**config.mk**
```make
export PLATFORM = asap7
export DESIGN_NAME = mc_sequencer
export DESIGN_NICKNAME = d
export VERILOG_FILES = /design/src/rtl/mc_pkg.sv /design/src/rtl/mc_ins_class.sv /design/src/rtl/mc_sequencer.sv
export SDC_FILE = /design/constraint.sdc
export NUM_CORES = 1
export LEC_CHECK = 0
export BUFFER_PORTS_ARGS = -buffer_cell BUFx2_ASAP7_75t_R
export CORE_MARGIN = 0.75
export CORE_UTILIZATION = 40
export CORNER = TC
export CTS_CLUSTER_DIAMETER = 15
export DETAILED_ROUTE_END_ITERATION = 6
export PLACE_DENSITY_LB_ADDON = 0.08
export REMOVE_ABC_BUFFERS = 1
export SLEW_MARGIN = 15
export SYNTH_ARGS = -nofsm -noshare
export SYNTH_HDL_FRONTEND = slang
export SYNTH_HIERARCHICAL = 1
export SYNTH_MINIMUM_KEEP_SIZE = 0
export SYNTH_SLANG_ARGS = --single-unit
```
**constraint.sdc**
```tcl
# times in ps, capacitances in fF
create_clock -name clk -period 310 [get_ports clk]
set_clock_uncertainty 5 [all_clocks]
set_input_delay 46.5 -clock clk [delete_from_list [all_inputs] [get_ports clk]]
set_output_delay 46.5 -clock clk [all_outputs]
set_load 5 [all_outputs]
```
**src/rtl/mc_pkg.sv**
```systemverilog
// Shared types and opcode constants for the multicycle control sequencer.
package mc_pkg;

  typedef enum logic [2:0] {
    ST_FETCH,
    ST_DECODE,
    ST_EXEC,
    ST_MEM,
    ST_WB,
    ST_HALT
  } state_e;

  localparam logic [4:0] OP_ALU       = 5'b00000;
  localparam logic [4:0] OP_LHI       = 5'b00001;
  localparam logic [4:0] OP_LLI       = 5'b00010;
  localparam logic [4:0] OP_LDRRI     = 5'b00011;
  localparam logic [4:0] OP_LDRRR     = 5'b00100;
  localparam logic [4:0] OP_STRRI     = 5'b00101;
  localparam logic [4:0] OP_STRRR_CMP = 5'b00110;
  localparam logic [4:0] OP_ADDI      = 5'b00111;
  localparam logic [4:0] OP_SUBI      = 5'b01000;
  localparam logic [4:0] OP_MOV       = 5'b01011;
  localparam logic [4:0] OP_JMP       = 5'b10000;
  localparam logic [4:0] OP_JALRL     = 5'b10001;
  localparam logic [4:0] OP_JALRR     = 5'b10010;
  localparam logic [4:0] OP_JR        = 5'b10011;
  localparam logic [4:0] OP_BCC       = 5'b11000;
  localparam logic [4:0] OP_BAL       = 5'b11001;
  localparam logic [4:0] OP_SYS       = 5'b11100;

  localparam logic [2:0] STEP_T0 = 3'd0;
  localparam logic [2:0] STEP_T1 = 3'd1;
  localparam logic [2:0] STEP_T2 = 3'd2;
  localparam logic [2:0] STEP_T3 = 3'd3;
  localparam logic [2:0] STEP_T4 = 3'd4;

  typedef enum logic [3:0] {
    CL_ALU,
    CL_LOAD,
    CL_STORE,
    CL_CMP,
    CL_BR,
    CL_JAL,
    CL_OUT,
    CL_HLT,
    CL_NOP
  } cls_e;

  typedef struct packed {
    cls_e cls;
    logic sets_flag;
    logic link;
  } dec_t;

  function automatic logic is_access(state_e s);
    return (s == ST_FETCH) || (s == ST_MEM);
  endfunction

endpackage

```
**src/rtl/mc_ins_class.sv**
```systemverilog
// Combinational decode of the IR opcode fields into an execution class.
module mc_ins_class
  import mc_pkg::*;
(
  input  logic [4:0] ins_m_i,
  input  logic [1:0] ins_l_i,
  output dec_t       dec_o
);

  always_comb begin
    dec_o.cls       = CL_NOP;
    dec_o.sets_flag = 1'b0;
    dec_o.link      = 1'b0;
    case (ins_m_i)
      OP_ALU, OP_ADDI, OP_SUBI: begin
        dec_o.cls       = CL_ALU;
        dec_o.sets_flag = 1'b1;
      end
      OP_LHI, OP_LLI, OP_MOV: dec_o.cls = CL_ALU;
      OP_LDRRI:               dec_o.cls = CL_LOAD;
      OP_LDRRR: if (ins_l_i == 2'b00) dec_o.cls = CL_LOAD;
      OP_STRRI:               dec_o.cls = CL_STORE;
      OP_STRRR_CMP: begin
        if (ins_l_i == 2'b00)      dec_o.cls = CL_STORE;
        else if (ins_l_i == 2'b01) dec_o.cls = CL_CMP;
      end
      OP_BCC, OP_BAL, OP_JMP, OP_JR: dec_o.cls = CL_BR;
      OP_JALRL, OP_JALRR: begin
        dec_o.cls  = CL_JAL;
        dec_o.link = 1'b1;
      end
      OP_SYS: begin
        if (ins_l_i == 2'b00)      dec_o.cls = CL_OUT;
        else if (ins_l_i == 2'b01) dec_o.cls = CL_HLT;
      end
      default: ;
    endcase
  end

endmodule

```
**src/rtl/mc_sequencer.sv**
```systemverilog
// Multicycle control sequencer: step counter, shared memory port arbitration
// and per-step strobe generation for the 16-bit RISC core.
module mc_sequencer
  import mc_pkg::*;
#(
  parameter int MEM_WAIT_MAX = 7
) (
  input  logic       clk,
  input  logic       rst_n,
  input  logic [4:0] InsM,
  input  logic [1:0] InsL,
  input  logic       mem_ready,
  input  logic       resume,
  output logic [2:0] Cnt,
  output logic       MEMresource,
  output logic       mem_req,
  output logic       mem_we,
  output logic       ir_we,
  output logic       pc_we,
  output logic       rf_we,
  output logic       flag_we,
  output logic       out_we,
  output logic       Buff_PC,
  output logic       halted,
  output logic       mem_err
);

  localparam int WW = $clog2(MEM_WAIT_MAX + 1);

  state_e          state_q, state_d;
  logic [2:0]      cnt_q, cnt_d;
  logic [WW-1:0]   wait_q, wait_d;
  logic            err_q, err_d;
  logic            run_q;
  dec_t            dec;

  mc_ins_class u_cls (
    .ins_m_i (InsM),
    .ins_l_i (InsL),
    .dec_o   (dec)
  );

  // A stalled access either keeps counting or, on its last tolerated wait,
  // abandons the access and parks the core in HALT.
  always_comb begin
    state_d = state_q;
    cnt_d   = cnt_q;
    err_d   = err_q;
    wait_d  = '0;
    if (is_access(state_q) && !mem_ready) begin
      if (wait_q == WW'(MEM_WAIT_MAX - 1)) begin
        err_d   = 1'b1;
        state_d = ST_HALT;
        cnt_d   = STEP_T0;
      end else begin
        wait_d = wait_q + WW'(1);
      end
    end else begin
      case (state_q)
        ST_FETCH: begin
          state_d = ST_DECODE;
          cnt_d   = STEP_T1;
        end
        ST_DECODE: begin
          state_d = ST_EXEC;
          cnt_d   = STEP_T2;
        end
        ST_EXEC: begin
          if (dec.cls == CL_ALU || dec.link) begin
            state_d = ST_WB;
            cnt_d   = STEP_T3;
          end else if (dec.cls == CL_LOAD || dec.cls == CL_STORE) begin
            state_d = ST_MEM;
            cnt_d   = STEP_T3;
          end else if (dec.cls == CL_HLT) begin
            state_d = ST_HALT;
            cnt_d   = STEP_T0;
          end else begin
            state_d = ST_FETCH;
            cnt_d   = STEP_T0;
          end
        end
        ST_MEM: begin
          if (dec.cls == CL_LOAD) begin
            state_d = ST_WB;
            cnt_d   = STEP_T4;
          end else begin
            state_d = ST_FETCH;
            cnt_d   = STEP_T0;
          end
        end
        ST_WB: begin
          state_d = ST_FETCH;
          cnt_d   = STEP_T0;
        end
        ST_HALT: begin
          if (resume) begin
            state_d = ST_FETCH;
            cnt_d   = STEP_T0;
          end
        end
        default: begin
          state_d = ST_FETCH;
          cnt_d   = STEP_T0;
        end
      endcase
    end
  end

  // run_q holds the FSM in FETCH for one cycle after reset release.
  always_ff @(posedge clk or negedge rst_n) begin
    if (!rst_n) begin
      state_q <= ST_FETCH;
      cnt_q   <= STEP_T0;
      wait_q  <= '0;
      err_q   <= 1'b0;
      run_q   <= 1'b0;
    end else if (!run_q) begin
      run_q <= 1'b1;
    end else begin
      state_q <= state_d;
      cnt_q   <= cnt_d;
      wait_q  <= wait_d;
      err_q   <= err_d;
    end
  end

  always_comb begin
    Cnt         = '0;
    MEMresource = 1'b0;
    mem_req     = 1'b0;
    mem_we      = 1'b0;
    ir_we       = 1'b0;
    pc_we       = 1'b0;
    rf_we       = 1'b0;
    flag_we     = 1'b0;
    out_we      = 1'b0;
    Buff_PC     = 1'b0;
    halted      = 1'b0;
    mem_err     = run_q & err_q;
    if (run_q) begin
      Cnt = cnt_q;
      case (state_q)
        ST_FETCH: begin
          mem_req = 1'b1;
          ir_we   = mem_ready;
          pc_we   = mem_ready;
        end
        ST_EXEC: begin
          case (dec.cls)
            CL_CMP: begin
              flag_we = 1'b1;
              Buff_PC = 1'b1;
            end
            CL_BR: begin
              pc_we   = 1'b1;
              Buff_PC = 1'b1;
            end
            CL_JAL: pc_we = 1'b1;
            CL_OUT: begin
              out_we  = 1'b1;
              Buff_PC = 1'b1;
            end
            CL_HLT, CL_NOP: Buff_PC = 1'b1;
            default: ;
          endcase
        end
        ST_MEM: begin
          mem_req     = 1'b1;
          MEMresource = 1'b1;
          mem_we      = (dec.cls == CL_STORE);
          Buff_PC     = (dec.cls == CL_STORE) && mem_ready;
        end
        ST_WB: begin
          rf_we   = 1'b1;
          flag_we = dec.sets_flag && (dec.cls == CL_ALU);
          Buff_PC = 1'b1;
        end
        ST_HALT: halted = 1'b1;
        default: ;
      endcase
    end
  end

endmodule

```
Word level (Yosys, flattened, before mapping)
Cells that the tools add are included.
W data, S select, Z words.
{ "totals": {"word_cells": 108, "regBits": 11} }
{ "op_classes": {"muxes": 48, "n_eq_ne": 33, "bitwise_logic": 1, "reduce_logical": 20, "add_sub_neg": 1} }
{ "op_table": {"columns": ["operator", "n"], "rows": [
  ["$mux W3", 12],
  ["$eq A5 B5 Y1 const B", 7],
  ["$pmux W4 S8", 1],
  ["$pmux W3 S5", 2],
  ["$mux W1", 23],
  ["$eq A5 B3 Y1 const B", 4],
  ["$mux W4", 5],
  ["$eq A4 B3 Y1 const B", 4],
  ["$eq A5 B2 Y1 const B", 2],
  ["$eq A5 B4 Y1 const B", 2],
  ["$eq A3 B3 Y1 const B", 3],
  ["$eq A4 B2 Y1 const B", 2],
  ["$eq A3 B2 Y1 const B", 2],
  ["$reduce_and A3 Y1", 2],
  ["$reduce_or A2 Y1", 3],
  ["$reduce_or A6 Y1", 1],
  ["$eq A5 B1 Y1 const B", 1],
  ["$logic_not A5 Y1", 1],
  ["$reduce_or A5 Y1", 1],
  ["$eq A4 B1 Y1 const B", 1],
  ["$eq A4 B4 Y1 const B", 1],
  ["$logic_not A4 Y1", 1],
  ["$mux W2", 2],
  ["$pmux W1 S2", 2],
  ["other kinds (14)", 18]
]} }

Longest topological paths before layout
Gate-level depths: netlist of the first run.
{ "logic_depth": {"ltp_word": 10, "depth_mapped": 11, "depth_no_buf": 9} }

Modules after synthesis
The synthesis of the first run kept the hierarchy.
{ "modules_own_cells": {"columns": ["module", "cells_per_inst", "seq_area_each_um2", "area_each_um2", "n_inst"], "rows": [
  ["mc_sequencer", 110, 4.170, 13.268, 1],
  ["mc_ins_class", 43, 0.000, 4.257, 1]
]} }

Worst setup path after synthesis of the first run
OpenSTA, ideal clock, no wires.
{ "synth_path": {"path_kind": "input port to output port", "from": "in InsM[0]", "to": "out flag_we", "setup_slack_ps": -41.7, "arrival_ps": 300.2, "path_stages": 11, "cell_sequence": "BUFx6f NOR2x1 AND2x2 OA21x2 OA21x2 BUFx2 INVx1 AND4x1 AOI21x1 OR4x1 INVx1"} }
{ "synth_rtl": {"columns": ["element", "line_no", "rtl"], "rows": [
  ["start: declaration", "mc_sequencer.sv:10", "input logic [4:0] InsM,"],
  ["end: declaration", "mc_sequencer.sv:21", "output logic flag_we,"]
]} }

==> metrics.yaml, run 1 <==
drcViolationCount: 0
ys_ff_latch: 11
root_buffer: "BUFx2"
clock-sinks: 11
final_cell_mix: "BUFx3 (43), BUFx2 (17), INVx1 (16)"
ant_nets: 0
pwr-share-clk_pct: 11.8
p_int_w: 0.000195
grt_setup_unrepaired: "yes"
grt_use_total_pct: 7.97
routed_wl_um: 438
grt_max_degree: 12
dieArea_um2: 65.9
power.density_mw_per_mm2: 12800
boundaryPins: 25
portBuffers: 24
switching_share_pct: 41.3
cts_buffers: 3
synth_top_cell_by_area: "DFFASRHQNx1"
place_area_um2: 22.3
max_slew_margin_pct: 70.8
ys_types: 37
r2r-start: "state_q[2]"
synth-main-ff-cell: "DFFASRHQNx1"
grt_overflow_total: 0
die_y_um: 8.12
yosysTopAreaCellShare_pct: 23.8
layout.nets: 238
timing.final.crit_share_pct: 108
worstSetupStartpointType: "input port"
end_kind: "output port"
clk_latency_ps: 42
finalPower_w: 0.000332
power_switching_w: 0.000137
combPwrFrac_pct: 67.4
cp-startpoint: "InsM[4]"
setup_viol: 4
first_pass_iters: 3
leakage_nw: 23.2
synth_cells: 153
place.gp.congestion: 0.556
finalCriticalPeriod_ps: 334
synth-seq-area-share_pct: 23.8
grt_pass1_vias: 1556
synthesis.area_um2: 17.5
htree_levels: 1
max_freq_mhz: 3000
layout-drive-gt1-share_pct: 49.1
rows: 24
yosysWarningCount: 33
setup_ws_ps: -23.8
die_w_um: 8.12
synthArstFlopShare_pct: 100
routedWlPerCell_um: 1.60
clkTransAtPathRegs_ps: 26
grt_pass1_wl_um: 693
syn_avg_cell_area_um2: 0.115
drt-initial-drc-count: 18
hold_class: "input port to async pin"
crit_type: "input port to output port"
status: "finished with violations"
vias_per_cell: 6.12
cp.arrival_ps: 282
cp_data_required_time_ps: 259
clock_path_buffers: 2
finalHoldViolCount: 0
fillers: 249
vias: 1677
synthToLayoutAreaGrowth_pct: 48.1
dp_hpwl_um: 330
maxCapViolCount: 0
reg2reg_depth: 6
core_area_um2: 42.7
drv_slew: 0
postLayoutCellArea_um2: 26.0
fin_util_pct: 60.8
diodes: 0
violations: "setup timing"
cts_tree: "done"
synthTopCellsByArea: "DFFASRHQNx1 (24%), NOR2x1 (8.0%), AO21x1 (7.5%)"
max_slew.worst_pin.slew_ps: 93.4
power_frac_seq_pct: 20.8
peakVddDrop_v: 0.00245
mostFrequentLayoutCell: "BUFx3"
path_max_fanout: 4
start_util_pct: 41.1
-- worst max-delay path, cell delays in order --
cell and delay, ps:
BUFx12f 15, INVx5 8, AND3x1 27, AO21x1 20
AO32x1 32, INVx2 14, OR3x1 28, AO21x1 24
NAND2x1 11, AO221x2 34, BUFx6f 20
-- power by group through the flow --
stage	clock, W	combinational (W)	sequential (W)
after floorplan	0	0.000113	0.0000795
after global placement	0	0.000182	0.0000723
after detailed placement	0	0.000183	0.0000726
after CTS	0.0000401	0.000208	0.0000690
after global routing	0.0000419	0.000233	0.0000701
final	0.0000391	0.000224	0.0000691
-- kinds of logic (layout without fill, tap and decap cells) --
logic type,after synthesis,count (layout),synth area share [%]
compound gates,38,38,23.9
xor+xnor,2,2,1.83
buf+inv,34,96,14.5
flops,11,11,23.8
other cells,1,12,0.250
simple gates,67,67,35.8
-- flip-flops by register name, summed over array words and instances, names as in the netlist --
register and count:
cnt_q 3, err_q 1, run_q 1, state_q 3, wait_q 3
-- Yosys cell counts, types with 2 or more instances --
cell,n
AO22x1,2
INVx1,19
OR4x1,5
AOI21x1,4
AND3x1,10
BUFx6f,7
AND4x1,2
OR3x1,9
OA21x2,4
NOR2x1,16
AO21x1,15
BUFx2,3
NAND2x1,9
AND2x4,2
OA211x2,5
AND2x2,7
XOR2x2,2
DFFASRHQNx1,11
INVx2,2
AO32x1,2
-- area by class of cell --
class                           count  area [µm²]  share of cell area [%]
Inverter                           23        1.24                    4.78
Clock buffer                        4       0.423                    1.63
Timing Repair Buffer               69        6.97                    26.9
Tie cell                           12       0.525                    2.02
Multi-Input combinational cell    107        11.2                    43.3
Tap cell                           48        1.40                    5.39
Sequential cell                    11        4.17                    16.1
-- through the flow --
stage	setup slack, ps	hold slack, ps	instances	setup TNS [ps]
after floorplan	-15.7	20.3	153	-20.0
after global placement	-51.7	46.2	252	-300
after detailed placement	-54.0	46.9	252	-315
after CTS	-21.6	10.5	266	-60.1
after global routing	-29.9	9.63	274	-108
final	-23.8	10.4	274	-70.8
-- path summary, 6_finish.rpt --
kind,to,slack (ps)
max,Buff_PC,-24
min,err_q,10
max reg2reg,state_q[1],9
min reg2reg,err_q,52
max in group asynchronous,state_q[2],269
min in group clk,err_q,26
-- per-layer routing --
metal	GRT usage, %	part of all wire (%)	wire, µm
M2	19.0	41	178
M3	15.2	48	209
M4	1.31	7.8	34
M5	3.10	3.7	16
M6	0	0	0
M7	0	0	0
-- repair_timing --
item	in CTS	in global routing
gates cloned	0	0
endpoints found under the setup margin	5	5
setup buffers	9	8
endpoints found under the hold margin	11	0
pin swaps	15	16
resized for setup	39	2
hold buffers	1	0
(Power assumes the default switching activity.)
==> run 2, diff against run 1 <==
--- a/config.mk
+++ b/config.mk
@@ -13,6 +13,7 @@
 export DETAILED_ROUTE_END_ITERATION = 6
 export PLACE_DENSITY_LB_ADDON = 0.08
 export REMOVE_ABC_BUFFERS = 1
+export SETUP_SLACK_MARGIN = 15.0
 export SLEW_MARGIN = 15
 export SYNTH_ARGS = -nofsm -noshare
 export SYNTH_HDL_FRONTEND = slang
==> metrics.yaml, run 2 (synthesized netlist as in run 1, its figures left out) <==
status: "finished with violations"  # unchanged
violations: "setup timing"  # unchanged
root_buffer: "BUFx2"  # unchanged
maxCapViolCount: 0  # unchanged
grt_pass1_wl_um: 693  # unchanged
m3_length_um: 214  # was 209 µm
cts_tree: "done"  # unchanged
max_freq_mhz: 3010  # was 3000 MHz
clkTransAtPathRegs_ps: 26  # about the same
reg_top3: "cnt_q: 3 flops, state_q: 3 flops, wait_q: 3 flops"  # unchanged
area.sequential_um2: 4.17  # unchanged
crit_type: "input port to output port"  # unchanged
core_area_um2: 42.7  # unchanged
first_pass_iters: 4  # was 3
grt_setup_unrepaired: "yes"  # unchanged
grt_pass1_vias: 1550  # was 1556
portBuffers: 24  # unchanged
worstSetupStartpointType: "input port"  # unchanged
routed_wl_um: 443  # was 438 µm
cts_buffers: 3  # unchanged
setup_viol: 4  # unchanged
ant_nets: 0  # unchanged
dr_wl_m4_um: 35  # was 34 µm
grt_max_degree: 12  # unchanged
postLayoutCellArea_um2: 26.2  # was 26.0 µm²
end_kind: "output port"  # unchanged
mostFrequentLayoutCell: "BUFx3"  # unchanged
drt-m2-wl_um: 177  # was 178 µm
clk_latency_ps: 43  # was 42 ps
hold_class: "input port to async pin"  # unchanged
peakVddDrop_v: 0.00262  # was 0.00245 V
start_util_pct: 41.1  # unchanged
final_cell_mix: "BUFx3 (44), AO21x1 (15), INVx1 (15)"  # was BUFx3 (43), BUFx2 (17), INVx1 (16)
synthToLayoutAreaGrowth_pct: 49.4  # was 48.1%
max_slew_margin_pct: 81.3  # was 70.8%
fin_util_pct: 61.3  # was 60.8%
drcViolationCount: 0  # unchanged
timing.final.crit_share_pct: 107  # was 108%
r2r_setup_slack_ps: 29  # was 9 ps
die_w_um: 8.12  # unchanged
dp_hpwl_um: 330  # unchanged
multi_input_area_um2: 11.3  # was 11.2 µm²
htree_levels: 1  # unchanged
fin_tns_setup_ps: -74.3  # was -70.8 ps
routedWlPerCell_um: 1.62  # was 1.60 µm
setup_ws_ps: -22.6  # was -23.8 ps
fillers: 250  # was 249
leakage_nw: 23.7  # was 23.2 nW
clock-sinks: 11  # unchanged
finalHoldViolCount: 0  # unchanged
cp_data_required_time_ps: 259  # about the same
grt_use_total_pct: 7.95  # was 7.97%
vias_per_cell: 6.05  # was 6.12
drv_slew: 0  # unchanged
max_slew.worst_pin.slew_ps: 59.8  # was 93.4 ps
rows: 24  # unchanged
dieArea_um2: 65.9  # unchanged
cp.arrival_ps: 281  # was 282 ps
power.density_mw_per_mm2: 12900  # was 12800 mW/mm²
path_max_fanout: 7  # was 4
boundaryPins: 25  # unchanged
die_y_um: 8.12  # unchanged
place_area_um2: 22.3  # unchanged
finalCriticalPeriod_ps: 333  # was 334 ps
grt_overflow_total: 0  # unchanged
diodes: 0  # unchanged
drt-initial-drc-count: 19  # was 18
vias: 1659  # was 1677
place.gp.congestion: 0.556  # unchanged
layout.nets: 238  # unchanged
clock_path_buffers: 2  # unchanged
layout-drive-gt1-share_pct: 50.9  # was 49.1%
[run 2: metal layers]
| metal | global-route usage [%] | vias to the layer above | part of all wire, % |
|---|---|---|---|
| M6 | 0 | 0 | 0 |
| M7 | 0 | - | 0 |
| M2 | 18.9 | 894 | 40 |
| M1 | - | 659 | - |
| M3 | 15.2 | 93 | 48 |
| M4 | 1.31 | 13 | 7.9 |
| M5 | 3.10 | 0 | 3.6 |
[run 2: where the power goes]
group | switching (W) | leakage [nW] | total (W) | internal, W
Combinational | 0.000109 | 21.3 | 0.000230 | 0.000121
Sequential | 0.0000145 | 1.85 | 0.0000691 | 0.0000546
Clock | 0.0000161 | 0.512 | 0.0000395 | 0.0000234
[run 2: final cells by class]
class	count	area share [%]
multi-input cells	107	43.2
repair buffers	69	27.1
flip-flops and latches	11	15.9
well taps	48	5.35
inverters	23	4.79
tie cells	12	2.00
clock buffers	4	1.61
[run 2: per-stage QoR]
stage	hold WS, ps	total power, W	cells	worst slack, ps
after CTS	10.5	0.000318	266	-21.6
after global routing	9.63	0.000351	274	-27.6
after global placement	46.2	0.000254	252	-51.7
after detailed placement	46.9	0.000256	252	-54.0
final	10.6	0.000339	274	-22.6
after floorplan	20.3	0.000193	153	-15.7
[run 2: path summary, 6_finish.rpt]
| check | startpoint | endpoint | cells after the start |
|---|---|---|---|
| worst max-delay path | InsM[1] | Buff_PC | 11 |
| worst min-delay path | rst_n | err_q | 2 |
| worst max register to register | state_q[2] | state_q[1] | 6 |
| worst min register to register | err_q | err_q | 1 |
| max in group asynchronous | rst_n | state_q[2] | 2 |
| min in group clk | mem_ready | err_q | 3 |
[run 2: worst max-delay path, stage by stage]
cell	delay (ps)
BUFx12f	15
INVx5	8
AND3x2	29
AND2x2	20
OA21x2	30
INVx2	11
BUFx3	19
OR3x1	31
NAND2x1	14
AO221x2	34
BUFx6f	20
[run 2: repair_timing]
item / CTS / global route
hold buffers: 1 / 0
resized for setup: 42 / 8
pin swaps: 14 / 17
setup buffers: 9 / 8
endpoints found under the setup margin: 11 / 10
endpoints found under the hold margin: 11 / 0
==> run 3, diff against run 2 <==
--- a/config.mk
+++ b/config.mk
@@ -6,6 +6,7 @@
 export NUM_CORES = 1
 export LEC_CHECK = 0
 export BUFFER_PORTS_ARGS = -buffer_cell BUFx2_ASAP7_75t_R
+export CORE_ASPECT_RATIO = 0.75
 export CORE_MARGIN = 0.75
 export CORE_UTILIZATION = 40
 export CORNER = TC
==> metrics.yaml, run 3 (synthesized netlist as in run 1, its figures left out) <==
status: "finished with violations"  # unchanged
violations: "setup timing"  # unchanged
start_util_pct: 40.6  # was 41.1%
dp_hpwl_um: 322  # was 330 µm
grt_max_degree: 12  # unchanged
fin_cells: 272  # was 274
r2r_setup_slack_ps: 27  # was 29 ps
timing.final.crit_share_pct: 108  # was 107%
clock-sinks: 11  # unchanged
maxCapViolCount: 0  # unchanged
fin_tns_setup_ps: -61.8  # was -74.3 ps
die_w_um: 9.14  # was 8.12 µm
grt_pass1_wl_um: 702  # was 693 µm
rows: 21  # was 24
crit_end: "Buff_PC"  # unchanged
grt_pass1_vias: 1565  # was 1550
max_slew.worst_pin.slew_ps: 61.3  # was 59.8 ps
clkTransAtPathRegs_ps: 23  # was 26 ps
drt-initial-drc-count: 32  # was 19
grt_setup_unrepaired: "yes"  # unchanged
cp-startpoint: "InsM[4]"  # was InsM[1]
die_y_um: 7.23  # was 8.12 µm
dieArea_um2: 66.1  # was 65.9 µm²
boundaryPins: 25  # unchanged
mostFrequentLayoutCell: "BUFx3"  # unchanged
grt_use_total_pct: 8.17  # was 7.95%
timing.rr.end: "state_q[1]"  # unchanged
diodes: 0  # unchanged
worstSetupStartpointType: "input port"  # unchanged
place.gp.congestion: 0.555  # was 0.556
setup_ws_ps: -26.1  # was -22.6 ps
first_pass_iters: 5  # was 4
cp_data_required_time_ps: 259  # about the same
power.density_mw_per_mm2: 13200  # was 12900 mW/mm²
fillers: 215  # was 250
reg_top3: "cnt_q: 3 flops, state_q: 3 flops, wait_q: 3 flops"  # unchanged
placed_cells: 248  # was 252
portBuffers: 24  # unchanged
cts_tree: "done"  # unchanged
routedWlPerCell_um: 1.62  # about the same
drv_slew: 0  # unchanged
setup_viol: 5  # was 4
clk_latency_ps: 42  # was 43 ps
clock_path_buffers: 2  # unchanged
peakVddDrop_v: 0.00360  # was 0.00262 V
vias: 1732  # was 1659
vias_per_cell: 6.37  # was 6.05
cts_buffers: 3  # unchanged
max_freq_mhz: 2980  # was 3010 MHz
routed_wl_um: 441  # was 443 µm
hold_class: "input port to async pin"  # unchanged
multi_input_area_um2: 11.4  # was 11.3 µm²
core_area_um2: 43.2  # was 42.7 µm²
grt_overflow_total: 0  # unchanged
ant_nets: 0  # unchanged
cp.arrival_ps: 285  # was 281 ps
finalCriticalPeriod_ps: 336  # was 333 ps
fin_util_pct: 61.5  # was 61.3%
end_kind: "output port"  # unchanged
max_slew_margin_pct: 80.8  # was 81.3%
path_max_fanout: 5  # was 7
finalHoldViolCount: 0  # unchanged
r2r-start: "state_q[2]"  # unchanged
final_cell_mix: "BUFx3 (46), INVx1 (16), AO21x1 (15)"  # was BUFx3 (44), AO21x1 (15), INVx1 (15)
dp_slack_ps: -51.8  # was -54.0 ps
crit_type: "input port to output port"  # unchanged
reg2reg_depth: 6  # unchanged
area.sequential_um2: 4.17  # unchanged
synthToLayoutAreaGrowth_pct: 51.6  # was 49.4%
layout.nets: 242  # was 238
layout-drive-gt1-share_pct: 51.7  # was 50.9%
fin_hold_ws_ps: 10.2  # was 10.6 ps
htree_levels: 1  # unchanged
leakage_nw: 24.8  # was 23.7 nW
max_stage_delay_ps: 38  # was 34 ps
cp_slowest_cell: "AND4x2"  # was AO221x2
path_cells: "BUFx12f > INVx5 > OR3x1 > AO21x1 > AO32x1 > BUFx3 > NOR2x2 > AND4x2 > AO221x2 > BUFx6f"  # was BUFx12f > INVx5 > AND3x2 > AND2x2 > OA21x2 > INVx2 > BUFx3 > OR3x1 > NAND2x1 > AO221x2 > BUFx6f
root_buffer: "BUFx2"  # unchanged
drcViolationCount: 0  # unchanged
-- run 3: worst min path at each step --
stage | from | end | slack, ps
after floorplan | rst_n | cnt_q[0] | 20
after global placement | rst_n | cnt_q[1] | 46
after detailed placement | rst_n | cnt_q[1] | 46
after CTS | rst_n | cnt_q[1] | 11
after global routing | rst_n | cnt_q[2] | 11
final | rst_n | cnt_q[1] | 10
-- run 3: layout make-up --
| cell class | instances | share of cell area, % |
|---|---|---|
| multi-input combinational | 107 | 43.0 |
| tie | 12 | 1.98 |
| clock buffer | 4 | 1.59 |
| sequential | 11 | 15.7 |
| tap | 42 | 4.61 |
| inverter | 23 | 4.61 |
| timing repair buffer | 73 | 28.5 |
-- run 3: critical path: cells and delay by family --
family / cells / cell delay (ps)
AO/OA/AOI/OAI: 3 / 89
buffers and inverters: 4 / 67
AND/OR/NAND/NOR: 3 / 79
-- run 3: what timing repair did --
item | CTS | global route
gates resized for setup | 40 | 18
hold buffers | 1 | 0
hold endpoints to repair | 11 | 0
setup buffers | 14 | 7
endpoints found under the setup margin | 11 | 11
pin swaps | 19 | 22
-- run 3: routing by layer --
layer / global-route usage, % / wire length, µm / vias up
M5: 1.50 / 14 / 0
M7: 0 / 0 / -
M1: - / - / 667
M4: 2.71 / 47 / 20
M6: 0 / 0 / 0
M3: 15.5 / 199 / 113
M2: 20.0 / 180 / 932
-- run 3: metrics by stage --
| step | power [W] | cell area (µm²) |
|---|---|---|
| after floorplan | 0.000193 | 16.6 |
| after global placement | 0.000249 | 22.1 |
| after detailed placement | 0.000250 | 22.1 |
| after CTS | 0.000327 | 25.5 |
| after global routing | 0.000365 | 26.6 |
| final | 0.000352 | 26.6 |
-- run 3: power breakdown --
part,switching [W],internal (W)
combinational,0.000114,0.000130
clock,0.0000153,0.0000233
sequential,0.0000141,0.0000546
total,0.000144,0.000208
